<file path="src/rtl/pwm_pkg.sv">
// Shared types and constants for the phased PWM array.
// Latency: n/a (package only).
// Backpressure: n/a.
package pwm_pkg;

    localparam int PERIOD_40K = 1250;
    localparam int DUTY_HALF  = PERIOD_40K / 2;
    // Config fields are sized for the longest supported period; unused upper bits stay zero.
    localparam int CFG_W      = 16;

    typedef struct packed {
        logic [CFG_W-1:0] phase;
        logic [CFG_W-1:0] duty;
        logic             en;
    } ch_cfg_t;

    typedef enum logic {
        ST_IDLE    = 1'b0,
        ST_PENDING = 1'b1
    } commit_st_e;

    function automatic ch_cfg_t cfg_reset(input int duty_rst);
        return '{phase: '0, duty: CFG_W'(duty_rst), en: 1'b0};
    endfunction

endpackage

</file>
<file path="src/rtl/phased_pwm_array_if.sv">
// Config/commit/calibration bus and PWM outputs of the phased PWM array.
// Latency: n/a (wires only).
// Backpressure: none; master strobes, slave answers with registered pulses.
interface phased_pwm_array_if #(
    parameter int NUM_CH = 4,
    parameter int CNT_W  = $clog2(pwm_pkg::PERIOD_40K)
);
    localparam int CH_W = (NUM_CH > 1) ? $clog2(NUM_CH) : 1;

    logic              cfg_valid;
    logic [CH_W-1:0]   cfg_ch;
    logic [CNT_W-1:0]  cfg_phase;
    logic [CNT_W-1:0]  cfg_duty;
    logic              cfg_en;
    logic              cfg_err;
    logic              commit;
    logic              commit_pending;
    logic              commit_done;
    logic              calib_en;
    logic              sync_out;
    logic [NUM_CH-1:0] trans;

    modport master (
        output cfg_valid, cfg_ch, cfg_phase, cfg_duty, cfg_en, commit, calib_en,
        input  cfg_err, commit_pending, commit_done, sync_out, trans
    );

    modport slave (
        input  cfg_valid, cfg_ch, cfg_phase, cfg_duty, cfg_en, commit, calib_en,
        output cfg_err, commit_pending, commit_done, sync_out, trans
    );

endinterface

</file>
<file path="src/rtl/phased_pwm_channel.sv">
// One transducer channel: active config register, wrap-safe phase compare, output flop.
// Latency: trans follows the shared counter by one cycle; active config loads on load.
// Backpressure: none.
module phased_pwm_channel
    import pwm_pkg::*;
#(
    parameter int PERIOD   = PERIOD_40K,
    parameter int CNT_W    = $clog2(PERIOD),
    parameter int DUTY_RST = PERIOD / 2
) (
    input  logic             clk,
    input  logic             rst_n,
    input  logic [CNT_W-1:0] cnt,
    input  logic             load,
    input  ch_cfg_t          shadow,
    output logic             trans
);
    localparam int XW = CFG_W + 1;

    ch_cfg_t       act_q, act_d;
    logic          trans_q, trans_d;
    logic [XW-1:0] cnt_x, phase_x, diff;

    always_comb begin
        act_d   = load ? shadow : act_q;
        cnt_x   = XW'(cnt);
        phase_x = {1'b0, act_q.phase};
        // Phase is always below PERIOD, so both branches land in 0..PERIOD-1.
        diff    = (cnt_x >= phase_x) ? (cnt_x - phase_x) : (cnt_x + XW'(PERIOD) - phase_x);
        trans_d = act_q.en && (diff < {1'b0, act_q.duty});
    end

    always_ff @(posedge clk or negedge rst_n) begin
        if (!rst_n) begin
            act_q   <= cfg_reset(DUTY_RST);
            trans_q <= 1'b0;
        end else begin
            act_q   <= act_d;
            trans_q <= trans_d;
        end
    end

    assign trans = trans_q;

endmodule

</file>
<file path="src/rtl/phased_pwm_array.sv">
// N-channel phased square-wave generator, shadow config committed at the period wrap (SYNC_LOCK_EN adds sync_in).
// Latency: trans one cycle behind the counter; cfg_err/commit_done/sync_out registered one cycle after cause.
// Backpressure: none; every cfg write is taken or rejected with cfg_err, commit is idempotent while pending.
module phased_pwm_array
    import pwm_pkg::*;
#(
    parameter int NUM_CH   = 4,
    parameter int PERIOD   = PERIOD_40K,
    parameter int CNT_W    = $clog2(PERIOD),
    parameter int DUTY_RST = PERIOD / 2
) (
    input  logic              clk,
    input  logic              rst_n,
`ifdef SYNC_LOCK_EN
    input  logic              sync_in,
`endif
    phased_pwm_array_if.slave bus
);
    logic [CNT_W-1:0]  cnt_q, cnt_d;
    logic              run_q, run_d;
    logic              sync_out_q, sync_out_d;
    logic              cfg_err_q, cfg_err_d;
    logic              commit_done_q, commit_done_d;
    commit_st_e        st_q, st_d;
    ch_cfg_t           shadow_q [NUM_CH];
    ch_cfg_t           shadow_d [NUM_CH];
    logic              wrap, realign, sync_edge, cfg_ok, apply;
    logic [NUM_CH-1:0] trans;

`ifdef SYNC_LOCK_EN
    logic [1:0] sync_ff_q, sync_ff_d;
    logic       sync_prev_q, sync_prev_d;

    always_comb begin
        sync_ff_d   = {sync_ff_q[0], sync_in};
        sync_prev_d = sync_ff_q[1];
        sync_edge   = sync_ff_q[1] & ~sync_prev_q;
    end

    always_ff @(posedge clk or negedge rst_n) begin
        if (!rst_n) begin
            sync_ff_q   <= '0;
            sync_prev_q <= 1'b0;
        end else begin
            sync_ff_q   <= sync_ff_d;
            sync_prev_q <= sync_prev_d;
        end
    end
`else
    assign sync_edge = 1'b0;
`endif

    always_comb begin
        run_d    = 1'b1;
        wrap     = run_q && (cnt_q == CNT_W'(PERIOD - 1));
        realign  = bus.calib_en | sync_edge;
        // The first edge after reset only arms the counter, so count 0 is shown with sync_out.
        if (!run_q || wrap || realign) cnt_d = '0;
        else                           cnt_d = cnt_q + CNT_W'(1);
        sync_out_d = (cnt_d == '0);

        cfg_ok    = (32'(bus.cfg_ch) < NUM_CH) && (32'(bus.cfg_phase) < PERIOD);
        cfg_err_d = bus.cfg_valid && !cfg_ok;
        shadow_d  = shadow_q;
        if (bus.cfg_valid && cfg_ok) begin
            shadow_d[bus.cfg_ch] = '{phase: CFG_W'(bus.cfg_phase),
                                     duty:  CFG_W'(bus.cfg_duty),
                                     en:    bus.cfg_en};
        end

        st_d  = st_q;
        apply = 1'b0;
        unique case (st_q)
            ST_IDLE: begin
                if (bus.commit) begin
                    if (wrap || realign) apply = 1'b1;
                    else                 st_d  = ST_PENDING;
                end
            end
            ST_PENDING: begin
                if (wrap || realign) begin
                    apply = 1'b1;
                    st_d  = ST_IDLE;
                end
            end
            default: st_d = ST_IDLE;
        endcase
        commit_done_d = apply;
    end

    always_ff @(posedge clk or negedge rst_n) begin
        if (!rst_n) begin
            cnt_q         <= '0;
            run_q         <= 1'b0;
            sync_out_q    <= 1'b0;
            cfg_err_q     <= 1'b0;
            commit_done_q <= 1'b0;
            st_q          <= ST_IDLE;
            shadow_q      <= '{default: cfg_reset(DUTY_RST)};
        end else begin
            cnt_q         <= cnt_d;
            run_q         <= run_d;
            sync_out_q    <= sync_out_d;
            cfg_err_q     <= cfg_err_d;
            commit_done_q <= commit_done_d;
            st_q          <= st_d;
            shadow_q      <= shadow_d;
        end
    end

    // Shadow is sampled pre-write, so a write on the commit edge waits for the next commit.
    for (genvar i = 0; i < NUM_CH; i++) begin : g_ch
        phased_pwm_channel #(
            .PERIOD  (PERIOD),
            .CNT_W   (CNT_W),
            .DUTY_RST(DUTY_RST)
        ) u_ch (
            .clk   (clk),
            .rst_n (rst_n),
            .cnt   (cnt_q),
            .load  (apply),
            .shadow(shadow_q[i]),
            .trans (trans[i])
        );
    end

    assign bus.trans          = trans;
    assign bus.sync_out       = sync_out_q;
    assign bus.cfg_err        = cfg_err_q;
    assign bus.commit_done    = commit_done_q;
    assign bus.commit_pending = (st_q == ST_PENDING);

endmodule
</file>
<file path="src/flat_wrapper.sv">
// flat-port wrapper written by rule: the top's interface ports become plain ports
module phased_pwm_array_flat import pwm_pkg::*;
#(
    parameter int NUM_CH   = 4,
    parameter int PERIOD   = PERIOD_40K,
    parameter int CNT_W    = $clog2(PERIOD),
    parameter int DUTY_RST = PERIOD / 2
)
  (clk, rst_n, bus_cfg_valid, bus_cfg_ch, bus_cfg_phase, bus_cfg_duty, bus_cfg_en, bus_commit, bus_calib_en, bus_cfg_err, bus_commit_pending, bus_commit_done, bus_sync_out, bus_trans);
  phased_pwm_array_if #(.NUM_CH(NUM_CH), .CNT_W(CNT_W)) bus_i ();
  input  logic clk;
  input  logic rst_n;
  input wire logic [$bits(bus_i.cfg_valid)-1:0] bus_cfg_valid;
  input wire logic [$bits(bus_i.cfg_ch)-1:0] bus_cfg_ch;
  input wire logic [$bits(bus_i.cfg_phase)-1:0] bus_cfg_phase;
  input wire logic [$bits(bus_i.cfg_duty)-1:0] bus_cfg_duty;
  input wire logic [$bits(bus_i.cfg_en)-1:0] bus_cfg_en;
  input wire logic [$bits(bus_i.commit)-1:0] bus_commit;
  input wire logic [$bits(bus_i.calib_en)-1:0] bus_calib_en;
  output wire logic [$bits(bus_i.cfg_err)-1:0] bus_cfg_err;
  output wire logic [$bits(bus_i.commit_pending)-1:0] bus_commit_pending;
  output wire logic [$bits(bus_i.commit_done)-1:0] bus_commit_done;
  output wire logic [$bits(bus_i.sync_out)-1:0] bus_sync_out;
  output wire logic [$bits(bus_i.trans)-1:0] bus_trans;
  assign bus_i.cfg_valid = bus_cfg_valid;
  assign bus_i.cfg_ch = bus_cfg_ch;
  assign bus_i.cfg_phase = bus_cfg_phase;
  assign bus_i.cfg_duty = bus_cfg_duty;
  assign bus_i.cfg_en = bus_cfg_en;
  assign bus_i.commit = bus_commit;
  assign bus_i.calib_en = bus_calib_en;
  assign bus_cfg_err = bus_i.cfg_err;
  assign bus_commit_pending = bus_i.commit_pending;
  assign bus_commit_done = bus_i.commit_done;
  assign bus_sync_out = bus_i.sync_out;
  assign bus_trans = bus_i.trans;
  phased_pwm_array #(.NUM_CH(NUM_CH), .PERIOD(PERIOD), .CNT_W(CNT_W), .DUTY_RST(DUTY_RST)) u_core (.clk(clk), .rst_n(rst_n), .bus(bus_i));
endmodule
</file>
<file path="config.mk">
export PLATFORM = ihp-sg13g2
export DESIGN_NAME = phased_pwm_array_flat
export DESIGN_NICKNAME = d
export VERILOG_FILES = /design/src/rtl/pwm_pkg.sv /design/src/rtl/phased_pwm_array_if.sv /design/src/rtl/phased_pwm_channel.sv /design/src/rtl/phased_pwm_array.sv /design/src/flat_wrapper.sv
export SDC_FILE = /design/constraint.sdc
export NUM_CORES = 1
export LEC_CHECK = 0
export BUFFER_PORTS_ARGS = -buffer_cell sg13g2_buf_4
export CAP_MARGIN = 0
export CORE_MARGIN = 20
export CORE_UTILIZATION = 56
export CTS_BUF_LIST = sg13g2_buf_8
export CTS_CLUSTER_SIZE = 4
export DETAILED_ROUTE_END_ITERATION = 7
export PLACE_DENSITY = 0.74
export RECOVER_POWER = 25
export SYNTH_ARGS = -nofsm -noshare
export SYNTH_HDL_FRONTEND = slang
export SYNTH_SLANG_ARGS = --single-unit
export TNS_END_PERCENT = 50
</file>
<file path="constraint.sdc">
create_clock -name clk -period 3.1 [get_ports clk]
set_input_delay 0.155 -clock clk [delete_from_list [all_inputs] [get_ports clk]]
set_output_delay 0.155 -clock clk [all_outputs]
set_load 0.05 [all_outputs]
</file>
# Word-level counts from Yosys, hierarchy flattened
# Cells that the tools add are included.
[totals] in_bits=30 wordCells=86 output_inout_bits=8 register_bits=284
[classes] add_sub_neg=10 n_lt_le_gt_ge=11 muxes=14 bitwise_logic=2 eq_ne=1 n_reduce_logical=14
[ops] op="132-bit bitwise mux" count=1
[ops] op="17-bit by 16-bit < comparator with 1-bit output" count=4
[ops] op="17-bit 2-to-1 mux" count=4
[ops] op="11-bit by 16-bit subtractor with 17-bit output" count=4
[ops] op="33-bit demux with 2-bit select" count=1
[ops] op="11-bit by 16-bit >= comparator with 1-bit output" count=4
[ops] op="17-bit by 16-bit subtractor with 17-bit output" count=3
[ops] op="33-bit 2-to-1 mux" count=1
[ops] op="12-bit by 16-bit subtractor with 17-bit output" count=1
[ops] op="11-bit by 11-bit adder with 12-bit output (second input constant)" count=1
[ops] op="11-bit by 1-bit adder with 11-bit output (second input constant)" count=1
[ops] op="11-bit == test (second input constant)" count=1
[ops] op="11-bit logical NOT" count=1
[ops] op="11-bit < comparator (second input constant)" count=1
[ops] op="11-bit 2-to-1 mux" count=1
[ops] op="1-bit logical AND" count=8
[ops] op="1-bit 2-to-1 mux" count=4
[ops] op="1-bit one-hot mux with 2 select lines" count=2
[ops] op="3-bit >= comparator (second input constant)" count=1
[ops] op="1-bit logical OR" count=3
[ops] op="3-bit by 1-bit < comparator with 1-bit output (second input constant)" count=1
[ops] op="2-bit inverter with 3-bit output" count=1
[ops] op="1-bit logical NOT" count=2
[ops] op="1-bit inverter" count=1

# Longest topological paths before layout
# Gate-level depths: netlist of the first run.
[logic_depth] depth_word=6 depth_mapped=21 ltp_nobuf=15

# Cells and area by module
# A second synthesis of the first run with hierarchy kept.
[unflattened] cells_unflattened=1926 hier_area_um2=30408.1
[modules_own_cells] mod="phased_pwm_channel" seq_area_each_um2=1665.6 area_per_inst_um2=5618.9 instances=4 cells_each=407
[modules_own_cells] mod="phased_pwm_array" seq_area_each_um2=5290.8 area_per_inst_um2=7932.6 instances=1 cells_each=298

# Least setup slack after synthesis of the first run
# OpenSTA, ideal clock, no wires.
[synth_path] kind="reg-to-reg" startpoint="reg u_core.cnt_q[0]" endpoint="reg u_core.g_ch[1].u_ch.trans_q" setup_ns=0.119 required_time_ns=2.981 arrival_time_ns=2.297 setup_slack_ns=0.684 path_buffers=5 synth_period_minus_slack_ns=2.416 stages_incl_launch_ff=21 cell_sequence="dfrbpq_1 -> buf_16 -> nand3b_1 -> a21o_1 -> a221oi_1 -> buf_2 -> a221oi_1 -> buf_4 -> nand4_1 -> nand4_1 -> nor4_2 -> o21ai_1 -> buf_4 -> nand2_1 -> a21oi_1 -> or4_1 -> buf_4 -> or4_1 -> a21oi_1 -> nor4_1 -> a21o_1"
[synth_via] elab_chain_len=5 elab_cells_between_ends=7 cone_classes="add/sub (3); order compare (2); mux (1); reduce/logical (1)"
[synth_lines] item="start, declared" line="phased_pwm_array.sv:19" source="logic [CNT_W-1:0] cnt_q, cnt_d;"
[synth_lines] item="start signal, assigned" line="phased_pwm_array.sv:101" source="cnt_q <= cnt_d;"
[synth_lines] item="11-bit by 11-bit adder with 12-bit output" line="phased_pwm_channel.sv:29" source="diff = (cnt_x >= phase_x) ? (cnt_x - phase_x) : (cnt_x + XW'(PERIOD) - phase_x);"
[synth_lines] item="17-bit by 16-bit subtractor with 17-bit output" line="phased_pwm_channel.sv:29"
[synth_lines] item="17-bit 2-to-1 mux *" line="phased_pwm_channel.sv:29"
[synth_lines] item="17-bit by 16-bit < comparator with 1-bit output *" line="phased_pwm_channel.sv:30" source="trans_d = act_q.en && (diff < {1'b0, act_q.duty});"
[synth_lines] item="1-bit logical AND *" line="phased_pwm_channel.sv:30"
[synth_lines] item="via u_core.g_ch[1].u_ch.trans_d" line="phased_pwm_channel.sv:21" source="logic trans_q, trans_d;"
[synth_lines] item="end signal, assigned" line="phased_pwm_channel.sv:39" source="trans_q <= trans_d;"
[synth_lines] item="end, declared" line="phased_pwm_channel.sv:21"
# The timed path passes the listed nets; every way through them passes the cells marked *.
# A chain may end at the register's enable or synchronous reset.

# Worst setup path in the final report of the first run
[layout_path] startpoint="reg u_core.cnt_q[2]" endpoint="reg u_core.g_ch[1].u_ch.trans_q"
# Same word-level chain as after synthesis.

==> results of run 1 <==
-- how the worst max path moves through the flow --
stage                                     end       startpoint
floorplan           u_core.g_ch[1].u_ch.trans  u_core.cnt_q[0]
detailed placement  u_core.g_ch[1].u_ch.trans  u_core.cnt_q[0]
finish              u_core.g_ch[1].u_ch.trans  u_core.cnt_q[2]
global placement    u_core.g_ch[1].u_ch.trans  u_core.cnt_q[0]
CTS                 u_core.g_ch[1].u_ch.trans  u_core.cnt_q[0]
global route        u_core.g_ch[1].u_ch.trans  u_core.cnt_q[2]
-- Yosys cell counts (14+ instances only) --
cell type / n
sg13g2_nor2_1: 129
sg13g2_and3_1: 18
sg13g2_buf_2: 53
sg13g2_nand4_1: 26
sg13g2_buf_4: 24
sg13g2_mux2_1: 143
sg13g2_nand3_1: 44
sg13g2_nand2_1: 175
sg13g2_nand2b_1: 64
sg13g2_nor4_1: 25
sg13g2_nor2b_1: 35
sg13g2_a21o_1: 32
sg13g2_inv_1: 62
sg13g2_o21ai_1: 168
sg13g2_dfrbpq_1: 204
sg13g2_xnor2_1: 68
sg13g2_a221oi_1: 43
sg13g2_a22oi_1: 23
sg13g2_or2_1: 27
sg13g2_buf_8: 14
sg13g2_and2_1: 32
sg13g2_buf_1: 105
sg13g2_nor3_1: 34
sg13g2_a21oi_1: 81
-- flip-flops by register name (all words and copies together), names as in the netlist --
name	count
u_core.bus.cfg_err	1
u_core.bus.commit_done	1
u_core.bus.commit_pending	1
u_core.bus.sync_out	1
u_core.cnt_q	11
u_core.g_ch.u_ch.act_q	92
u_core.g_ch.u_ch.trans	4
u_core.run_q	1
u_core.shadow_q	92
-- metrics by stage --
| stage | setup TNS, ps | power, µW |
|---|---|---|
| 5_1_grt | -2.746 | 9848 |
| 2_1_floorplan | 0 | 6567 |
| 3_3_place_gp | 0 | 6962 |
| 3_5_place_dp | 0 | 7048 |
| 6_report | 0 | 9459 |
| 4_1_cts | 0 | 9392 |
-- logic make-up (layout without fill, tap and decap cells) --
kind of cell	after synthesis	after routing	share of synthesized area, %
multiplexers	143	143	10.15
XOR/XNOR	80	80	4.542
flip-flops	204	204	39.09
AND/OR/NAND/NOR	658	658	22.74
other	1	1	0.02839
AO/OA/AOI/OAI	350	350	14.01
buffers and inverters	267	352	9.433
-- critical path: cells and delay by family (launching register included) --
kind | cells | cell delay [ps]
simple gates | 8 | 1320
compound gates | 7 | 820
buf+inv | 3 | 390
flops | 1 | 250
-- repair_timing --
action                                  CTS  global route
endpoints found under the hold margin     0             1
endpoints found under the setup margin    0             4
hold buffers                              0             1
gates resized for setup                   0             9
setup buffers                             0            15
-- metal layers --
layer	global-route usage, %	vias up	share of wire (%)
Metal1	-	6134	-
Metal2	25.59	5721	49
Metal3	17.29	508	46
Metal4	0.1073	10	5.2
Metal5	0	-	0.14
-- final cells by class --
type	count	share of cell area (%)
Multi-Input combinational cell	1231	48.80
Inverter	69	1.478
Sequential cell	204	36.99
Clock buffer	65	5.675
Tie cell	1	0.02687
Timing Repair Buffer	218	7.025
-- report_power, final --
group / total, µW / internal [µW] / switching [µW]
Clock: 2350 / 1530 / 819
Sequential: 4680 / 4340 / 341
Combinational: 2430 / 1090 / 1340
==> summary by stage, run 1 <==
Worst setup path
The worst register-to-register path has a setup slack of 190 ps. In this run the critical register-to-register path is launched from u_core.cnt_q[2]. Walking the worst path, the cells encountered are buf_2, nand2b_1, a21o_1, a221oi_1, buf_2, a221oi_1, buf_2, nand4_1, nand4_1, nor4_2, o21ai_1, nand2_1, a21oi_1, or4_1, or4_1, a21oi_1, nor4_1, a21o_1.

The endpoint identified for the worst register-to-register timing path is u_core.g_ch[1].u_ch.trans. The kind of critical path is reg -> reg. The slowest stage cell on the critical path is sg13g2_dfrbpq_1.

The count of cells along the worst register-to-register path is 18. Of all nets on the critical path, the largest fanout is 6. The largest stage delay on the critical path is 250 ps.

STA classifies the critical path endpoint as a flop. The cell occurring most often along the worst timing path is sg13g2_buf_2. STA puts the critical path data required time at 3270 ps. For the worst setup path, the data arrival time is 3080 ps. The startpoint type of the worst setup path is a flop.

Layout
0 antenna diodes ended up in the layout. The number of nets in the layout is 1815. Summing all multi-input logic gate instances after layout gives 0.01318 mm². The most frequent standard cell in the layout excluding fill and tap cells is sg13g2_dfrbpq_1.

The filler cells instantiated in the layout total 2288. Leaving out fill and tap cells, the most frequent cells in the layout are sg13g2_dfrbpq_1 (204), sg13g2_nand2_1 (175), sg13g2_o21ai_1 (168), sg13g2_buf_1 (164), sg13g2_mux2_1 (143). The sequential cells in the finished layout cover a total of 0.009994 mm². The post-route netlist has 8.333% of its cells at a drive strength greater than 1. The design area is 0.02701 mm².

Cells fill 60.97% of the core in the end. The final non-filler cell total is 1788. The synthesis-to-layout area growth is 5.671%.

Detailed routing
The post-detailed-route wirelength per cell is 29.47 µm. In the routed design, unresolved DRC markers number 0. After detailed routing, the Metal4 layer carries 2.761 mm of wire. The total detailed-routing wirelength is 52.69 mm. The count of nets left with antenna violations once routing finished came out at 0. For this block, wires on Metal2 add up to ~26 mm. Using the TritonRoute via totals, the vias-per-cell ratio works out to 6.920.

For this run, the detailed router's first-pass iteration total came to 5. Across all layers, the routed design uses 12370 vias. The first-iteration detailed-routing DRC count is 862. Summed over all nets, wire length on Metal3 after detailed routing comes to around 24 mm.

Logic synthesis
Each instance of the synthesized netlist takes up on average 15.01 µm². The synthesized design spends more area on one cell type than any other, namely sg13g2_dfrbpq_1. The cell count after synthesis came out at 1703. Sequential elements use 39.09% of the synthesized area. The number of distinct library cells after synthesis is 41. When the netlist entered floorplanning its net count stood at roughly 1700. The flip-flop cell with the highest count after synthesis is sg13g2_dfrbpq_1. Summing every instance area after synthesis gives 0.02556 mm². The synthesis warning total is 1.

The area share of the largest cell type after synthesis is approximately 40%. By area the synthesized netlist is led by sg13g2_dfrbpq_1 (39%), sg13g2_mux2_1 (10%), sg13g2_o21ai_1 (6.0%). The synthesized design contains about 200 register bits.

Hold path
The type of the worst min-delay path is in -> reg. The end point of the worst hold path is u_core.shadow_q[71]. The startpoint identified for the worst hold timing path is bus_cfg_duty[4]. The instance count along the most critical hold path is 2.

Run status
The flow ran to the end, and the final reports show no timing, DRC or antenna violations.

Floorplan
The number of core rows is 55. Once the floorplan was initialized, standard cells occupied between 50% and 60% of the core. From left edge to right edge, the die measures approximately 250 µm. The flow inserted 0 tap cells. The core outline area is 0.04431 mm². The die span in y is ~250 µm.

The die covers 0.06434 mm². The top-level I/O count is 38.

Global routing
The leftover overflow at the end of global routing is 0. Entering global routing, the biggest net connects 9 pins. The wire length of the first global-routing pass is between 80 and 90 mm. The total global routing track utilization is 10.53%.

The via count of the first global-routing pass was 11600. The initial antenna violation count is 0.

STA
For the final database, setup skew stands at ~16 ps. The max-fanout violation count is 0. The number of hold-slack violations in the final timing report is 0. The highest attainable clock frequency is 0.3431 GHz. After layout, the minimum clock period comes to 2915 ps. The count of endpoints failing setup in the final report is 0. The final cycle utilization of the critical path is 94.03%. The final number of max-transition violations is 0. In this run the tightest slew margin relative to its limit is 73.44%. On the final layout, the worst hold slack is 38.67 ps.

The post-route worst setup slack is 185.2 ps. At the pin with the least slew margin, the transition time is 665.8 ps.

Clock network
For this design, the sink count on the clock tree is roughly 200. The root buffer selected by CTS is sg13g2_buf_8. The CTS tree is done. Counting the buffers created by CTS gives 60. For the worst-skew pair, the clock arrives at the later sink with an insertion delay of 290 ps. No sink is reached through more buffers than the 3 on the longest clock path. The total number of H-tree levels is 3. After clock tree synthesis, the clock-pin slew on the worst setup and hold paths is 30 ps.

Power
The leakage dissipation is approximately 1.2 µW. The worst-case IR drop observed on VDD is ~3.8 mV. The power density of the placed cells is 350.2 mW/mm².

Place
The global placement routability congestion is 0.5120. The post-placement worst setup slack is 75.49 ps. The post-detailed-placement half-perimeter wirelength is 42.39 mm. The placed instances occupy a cell area of 0.02532 mm². The count of buffers added on input and output ports is 37. The number of placed instances, taps included, is 1707.

Run
The number of max-cap violations is 0.
Power figures use the tool's default switching activity.
==> inputs of run 2 (changes only) <==
--- a/config.mk
+++ b/config.mk
@@ -12,6 +12,7 @@
 export CTS_BUF_LIST = sg13g2_buf_8
 export CTS_CLUSTER_SIZE = 4
 export DETAILED_ROUTE_END_ITERATION = 7
+export GPL_TIMING_DRIVEN = 0
 export PLACE_DENSITY = 0.74
 export RECOVER_POWER = 25
 export SYNTH_ARGS = -nofsm -noshare
==> constraint.sdc (replaced) <==
create_clock -name clk -period 3.2 [get_ports clk]
set_input_delay 0.16 -clock clk [delete_from_list [all_inputs] [get_ports clk]]
set_output_delay 0.16 -clock clk [all_outputs]
set_load 0.05 [all_outputs]
==> run 2 against run 1 <==
Compared with the run above: highest routed layer unchanged; final area grew 6.0%; non-clock buffer count grew 138; largest power group unchanged; first-iteration DRC count grew 25%; critical path depth grew 4; worst setup slack lost 70 ps; worst hold slack lost 4.2 ps; via count grew 8.8%; wire length grew 23%; clock power shrank 2%; clock-buffer cell count is the same.
==> summary by stage, run 2 (synthesized netlist as in run 1, its figures left out) <==
STA
The max-fanout violation count is 0. The final number of max-transition violations is 0. In this run the tightest slew margin relative to its limit is 76.69%.

The post-route worst setup slack is 115.1 ps. The count of endpoints failing setup in the final report is 0. The worst clock skew is just over 9 ps. The worst path uses between 90% and 100% of the clock period. The number of hold-slack violations in the final timing report is 0.

Setup repair after global routing could not meet its margin everywhere. At the pin with the least slew margin, the transition time is between 500 and 600 ps. For the finished layout, the period the worst path requires is roughly 3000 ps.

The highest attainable clock frequency is between 0.3 and 0.4 GHz.

Power
In this run, the clock network consumes 24.2% of the power. In this run the static leakage power is between 1 and 1.5 µW. The worst-case vdd ir drop is roughly 9 mV. Combinational logic burns 29.3% of the power. Net switching is 27.19% of the power. The part of the total power dissipated in sequential elements is a little under half. Summed over all nets, the switching power comes to between 2000 and 3000 µW. In this run the power density over the cells is 332.6 mW/mm². Internal power comes to slightly below 7000 µW.

Hold path
The type of the worst min-delay path is in -> reg.

Worst setup path
The critical path data required time is 3370 ps. The arrival time of data at the critical path endpoint is 3260 ps. The critical path in this run is classified as reg -> reg. The worst-path maximum fanout is 8. The critical path capture point type is a flop.

The startpoint type of the worst setup path is a flop.

Layout
The number of filler cells placed in the layout is 2251. The largest registers in the layout are u_core.g_ch.u_ch.act_q x92, u_core.shadow_q x92, u_core.cnt_q x11. The number of antenna repair diodes is 0. Leaving out fill and tap cells, the most frequent cell in the layout is sg13g2_buf_1. In the layout the commonest cells are sg13g2_buf_1 (205), sg13g2_dfrbpq_1 (204), sg13g2_nand2_1 (175), sg13g2_o21ai_1 (168), sg13g2_mux2_1 (143). For this run, the share of the core covered by cells in the final layout is approximately 65%. The area growth from synthesis to layout is 12.04%. The design area is 0.02864 mm². The fraction of final layout cells with drive strength greater than 1 is 13.19%.

The number of nets in the layout is 1953.

Clock network
The later pin in the worst-skew pair is clocked with a latency of approximately 300 ps. The root buffer selected by CTS is sg13g2_buf_8. The clock-pin slew on the worst setup and hold paths is about 20 ps. The clock net sink count is 204.

The largest buffer count on any clock path is 3. The total CTS buffers is 60. The CTS tree is done. The total number of H-tree levels is 3.

Global routing
The first global-routing pass estimated 94.54 mm of wire. The via count of the first global-routing pass is approximately 13000. The total global routing track utilization is 12.90%. The initial antenna violation count is 0.

Entering global routing, the biggest net connects 9 pins. The leftover overflow at the end of global routing is 0.

Detailed routing
After detailed routing, the average wire length per cell comes to 33.60 µm. After detailed routing, the wire length on Metal2 is 30.52 mm. In this run the remaining antenna-violating nets after routing total 0. The first-iteration detailed-routing DRC count is between 1000 and 1500.

The total detailed-routing wirelength is 64.72 mm. The via count is 13470. In the detailed route, the total length drawn on Metal4 is 5.152 mm. The first TritonRoute pass finished after 5 iterations. The uppermost layer routed is Metal5.

After detailed routing, the number of remaining DRC violations is 0. The wire length on Metal3 is 28.88 mm. The mean number of vias per cell is 6.992.

Place
The placed instance area is approximately 0.027 mm². Routability-driven placement finished with a final weighted congestion of 0.5379. Prior to clock tree synthesis, the placed netlist has a worst setup slack of -425.4 ps. Buffers placed on the I/O ports in this run total 26.

Detailed placement ended at an HPWL of 51.40 mm.

Run
The number of max-cap violations is 0.

Floorplan
During tapcell insertion the tool placed 0 well taps. The die span in y is 253.7 µm. In this run the standard cell core region covers 0.04431 mm². 38 I/O pins were placed. The die covers 0.06434 mm².

For this configuration, the core starts out at a cell density of 57.70%. The floorplan die width is 253.7 µm. The floorplan has 55 rows.

Run status
The run finished with clean final reports.
## run 2: timing repair
item,CTS,global route
hold endpoints to repair,0,1
endpoints found under the setup margin,39,62
hold buffers,0,1
gates resized for setup,18,33
pin swaps,6,20
setup buffers,5,14
## run 2: power groups by stage
stage          registers (µW)  clock network, µW  logic (µW)
2_1_floorplan            4350                  0        2010
3_3_place_gp             4430                  0        2520
3_5_place_dp             4440                  0        2660
4_1_cts                  4420               2300        2710
5_1_grt                  4460               2410        3030
6_report                 4420               2310        2790
## run 2: final timing paths
path                                            endpoint  slack [ps]  cells after the start                 from
setup / recovery               u_core.g_ch[1].u_ch.trans         120                     22      u_core.cnt_q[1]
hold / removal                        u_core.shadow_q[7]          30                      2      bus_cfg_duty[6]
setup reg to reg               u_core.g_ch[1].u_ch.trans         120                     22      u_core.cnt_q[1]
hold reg to reg            u_core.g_ch[2].u_ch.act_q[25]         280                      2  u_core.shadow_q[58]
max in group asynchronous   u_core.g_ch[0].u_ch.act_q[5]        1890                      6                rst_n
min in group asynchronous            u_core.shadow_q[66]         490                      3                rst_n
## run 2: routing by layer
metal	global-route usage, %	vias to the layer above
Metal1	-	6418
Metal2	31.07	6345
Metal3	20.41	698
Metal4	1.240	6
Metal5	0.1119	-
## run 2: cell type report
class	count	area, µm²	area share [%]
plain buffers	198	2012	7.025
clock buffers	65	1533	5.353
inverters	69	401.0	1.400
multi-input cells	1231	13250	46.25
flip-flops and latches	204	9994	34.89
tie cells	1	7.258	0.02534
repair buffers	158	1448	5.055
## run 2: worst max-delay path, cell delays in order (launching register included)
cell	delay, ps
sg13g2_dfrbpq_1	180
sg13g2_buf_8	80
sg13g2_buf_4	130
sg13g2_buf_8	90
sg13g2_buf_2	120
sg13g2_buf_2	130
sg13g2_buf_2	170
sg13g2_nand2_1	140
sg13g2_buf_1	150
sg13g2_buf_2	160
sg13g2_nand2_1	110
sg13g2_a21oi_1	90
sg13g2_o21ai_1	140
sg13g2_a22oi_1	150
sg13g2_mux2_1	200
sg13g2_nor4_1	70
sg13g2_a221oi_1	240
sg13g2_nand3_1	120
sg13g2_nand3_1	80
sg13g2_buf_4	110
sg13g2_a21oi_1	70
sg13g2_o21ai_1	110
sg13g2_a21o_1	130
## run 2: per-stage QoR
step / hold slack, ps / cells / power, µW / setup TNS, ps
3_5_place_dp: 275.8 / 1841 / 7102 / -2248
6_report: 34.47 / 1926 / 9526 / 0
5_1_grt: 3.084 / 1926 / 9899 / -49.40
4_1_cts: 13.01 / 1911 / 9429 / 0
3_3_place_gp: 272.6 / 1729 / 6949 / 0
2_1_floorplan: 241.3 / 1703 / 6362 / 0
==> inputs of run 3 (changes only) <==
--- a/config.mk
+++ b/config.mk
@@ -17,5 +17,6 @@
 export RECOVER_POWER = 25
 export SYNTH_ARGS = -nofsm -noshare
 export SYNTH_HDL_FRONTEND = slang
+export SYNTH_HIERARCHICAL = 1
 export SYNTH_SLANG_ARGS = --single-unit
 export TNS_END_PERCENT = 50
==> run 3 against run 2 <==
Compared with the run above: the flow now finishes with violations (max-fanout violations); global-route usage down 0.96 points; largest power group unchanged; highest routed layer unchanged; non-clock buffer count down 64; final area up 19%; largest cell class unchanged; sequential power up 19%; first-iteration DRC count down 9.5%.
==> summary by stage, run 3 <==
Clock network
Clock latency on the worst-skew pair, taken at its later pin, is 330 ps. TritonCTS built the clock tree. The number of clock buffers added by TritonCTS is 78. The root buffer selected by CTS is sg13g2_buf_8. Clock-pin slew was measured on the worst setup and hold paths at about 20 ps. The largest buffer count on any clock path is 3. The H-tree was split into 4 levels. The clock net sink count is 244.

Logic synthesis
The share of synthesized area occupied by flip-flops and latches is 39.31%. The flip-flop cell with the highest count after synthesis is sg13g2_dfrbpq_1. The top cell type by area accounts for 39.31% of the synthesized area. The count of mapped cells out of synthesis is 1926. Yosys attributes the largest share of cell area to sg13g2_dfrbpq_1 (39%), sg13g2_mux2_1 (12%), sg13g2_nor2_1 (4.2%). The number of distinct library cells after synthesis is 38. The leading cell type by number of instances after synthesis is sg13g2_dfrbpq_1. The synthesis warning total is 8. The synthesized area per cell is 15.79 µm². The commonest cells after synthesis are sg13g2_dfrbpq_1 (244), sg13g2_mux2_1 (208), sg13g2_nor2_1 (175), sg13g2_nand2_1 (131), sg13g2_a21oi_1 (121). The library cell occupying the most area in the post-synthesis netlist is sg13g2_dfrbpq_1. The summed instance area of the synthesized netlist is 0.03041 mm². The total of flip-flops plus latches after synthesis is 244.

Floorplan
The starting density of the core is a little under three fifths. The inserted tap cell count is 0. The number of core rows is 60.

The die is 273.0 µm wide. The floorplan step defined a core boundary enclosing 0.05280 mm². The die area is 0.07455 mm².

The die span in y is 273.0 µm. 38 I/O pins were placed.

Layout
The finished layout holds 2225 standard cells, fillers aside. Leaving out fill and tap cells, the most frequent cells in the layout are sg13g2_dfrbpq_1 (243), sg13g2_mux2_1 (208), sg13g2_buf_1 (197), sg13g2_nor2_1 (175), sg13g2_nand2_1 (131). In the final layout, the multi-input gates occupy roughly 0.017 mm².

The filler cells instantiated in the layout total 2629. The fraction of final layout cells with drive strength greater than 1 is between 10% and 20%. Leaving out fill and tap cells, the most frequent cell in the layout is sg13g2_dfrbpq_1. The number of nets in the layout is 2251. The area growth from synthesis to layout is 12.21%. More flip-flops sit in one register than any other, and that register is u_core/g_ch.u_ch/act_q. In the final layout, the registers with the most flip-flops are u_core/g_ch.u_ch/act_q x132, u_core/shadow_q x92, u_core/cnt_q x11.

The sequential standard cell area is between 0.01 and 0.015 mm². The number of flip-flops in the largest register is between 100 and 150.

Place
The post-detailed-placement half-perimeter wirelength is slightly above 50 mm. The number of input and output port buffers inserted is 37. The global placement routability congestion is around 0.48. In this run, placement finished with an instance count of ~2100.

Global routing
Global routing used a little under an eighth of the available tracks across all layers. The total overflow left after global routing is 0. The initial antenna violation count is 0. The via count of the first global-routing pass is 15280. Entering global routing, the biggest net connects 17 pins.

The first global-routing pass estimated approximately 100 mm of wire.

STA
Headroom to the max-slew limit came out at 77.26%. The transition time at the pin with the least slew margin is 570.1 ps. Between clock sinks in the finished design, the worst skew comes to 17.70 ps.

The worst slack on hold paths is 49.73 ps. The number of hold-slack violations in the final timing report is 0. The worst path uses 94.29% of the clock period. The highest attainable clock frequency is 0.3314 GHz. Setup violations remaining at the end of the flow were counted as 0.

The final critical path time including I/O delays and setup is between 3000 and 4000 ps. The max-fanout violation count was 1. The final number of max-transition violations is 0. Setup repair after global routing could not meet its margin everywhere.

Detailed routing
The highest metal layer carrying signal wires in the routed design is Metal5. In the routed design, unresolved DRC markers number 0. The wire length on Metal3 is 29.20 mm. In this run the remaining antenna-violating nets after routing total 0. Across all layers, the routed design uses 15590 vias.

The post-detailed-route wirelength per cell is 30.47 µm. After detailed routing, the total wire length is just under 70 mm. The total Metal4 wirelength after detailed routing is 4.437 mm.

For this block, the initial DRC count from the detailed router was 974. The Metal2 wire length is 34.16 mm. Before antenna repair, the detailed router went through 5 iterations.

The mean number of vias per cell is 7.007.

Power
The power density of the placed cells is ~330 mW/mm². The analysis attributes to cell leakage a power of 1.388 µW. The worst-case IR drop observed on VDD is 6.120 mV.

Run status
The checks that failed: max-fanout violations. The flow ran to the end, but the final reports show violations.

Worst setup path
The kind of critical path is reg -> reg. The critical path capture point type is a flop. STA puts the critical path data arrival time at around 3200 ps. STA classifies the critical path startpoint as a flop. The critical path data required time is 3390 ps. The worst-path maximum fanout is 8.

Hold path
The worst hold path belongs to the class in -> reg.

Run
Across the run, the number of max-cap violations was 0.
-- run 3: cell types whose count changed after synthesis, moves of 44 or more --
cell	previous run	this run
sg13g2_mux2_1	143	208
sg13g2_buf_1	105	57
sg13g2_o21ai_1	168	120
sg13g2_nor2_1	129	175
sg13g2_nand2_1	175	131
-- run 3: timing repair --
action | in CTS | in global routing
hold buffers | 1 | 0
pin swaps | 3 | 2
endpoints found under the setup margin | 2 | 4
resized for setup | 1 | 4
setup buffers | 4 | 1
endpoints found under the hold margin | 1 | 0
-- run 3: where the power goes --
part	total (µW)	switching, µW	internal, µW
logic	3120	1680	1430
clock network	2850	1000	1850
registers	5270	308	4960
-- run 3: worst paths after layout --
path                                     start                             to  slack (ps)  depth (start not counted)
setup / recovery               u_core/cnt_q[1]      u_core/g_ch[1].u_ch/trans         180                         19
hold / removal               bus_cfg_phase[10]             u_core/bus.cfg_err          50                          2
setup reg to reg               u_core/cnt_q[1]      u_core/g_ch[1].u_ch/trans         180                         19
hold reg to reg            u_core/shadow_q[19]  u_core/g_ch[3].u_ch/act_q[19]         270                          2
max in group asynchronous                rst_n                u_core/cnt_q[4]        1820                          6
min in group asynchronous                rst_n            u_core/shadow_q[18]         660                          3
-- run 3: cell families after synthesis --
family,share of synthesized area [%]
and+or+nand+nor,24.27
AOI/OAI and AO/OA,13.43
DFF,39.31
muxes,12.41
buffers and inverters,6.241
xor gates and xnor gates,4.296
other,0.04773
-- run 3: cell type report --
cell class / instances / area share, %
timing repair buffer: 176 / 4.403
clock buffer: 81 / 5.599
inverter: 88 / 1.404
multi-input combinational: 1476 / 48.48
antenna: 3 / 0.04785
buffer: 116 / 4.158
tie: 41 / 0.8720
sequential: 244 / 35.03
-- run 3: through the flow --
| stage | util (%) | TNS, ps | total power (µW) | setup slack [ps] | instance area (µm²) |
|---|---|---|---|---|---|
| 2_1_floorplan | - | 0 | 7542 | 905.0 | 30690 |
| 3_3_place_gp | 59.15 | 0 | 8145 | 371.5 | 31230 |
| 3_5_place_dp | 60.99 | -177.4 | 8309 | -123.1 | 32200 |
| 4_1_cts | 64.70 | 0 | 11170 | 17.40 | 34160 |
| 5_1_grt | 64.60 | -4.967 | 11710 | -4.967 | 34110 |
| 6_report | 64.63 | 0 | 11230 | 182.7 | 34120 |
-- run 3: critical path: stages, from the launching register on --
cell and delay [ps]:
sg13g2_dfrbpq_1 260, sg13g2_buf_2 200, sg13g2_buf_8 110, sg13g2_buf_1 180
sg13g2_nor2b_2 230, sg13g2_nand4_1 150, sg13g2_a21oi_1 100, sg13g2_o21ai_1 60
sg13g2_buf_2 140, sg13g2_buf_2 110, sg13g2_buf_1 140, sg13g2_nand3_1 60
sg13g2_nand4_1 130, sg13g2_a221oi_1 180, sg13g2_a21oi_1 110, sg13g2_xnor2_1 160
sg13g2_xnor2_1 140, sg13g2_or4_1 220, sg13g2_o21ai_1 120, sg13g2_a21oi_1 100
-- run 3: routing by layer --
| metal | up-vias | global-route usage (%) |
|---|---|---|
| Metal1 | 7579 | - |
| Metal2 | 7362 | 29.54 |
| Metal3 | 647 | 18.50 |
| Metal4 | 2 | 0.9452 |
| Metal5 | - | 0 |
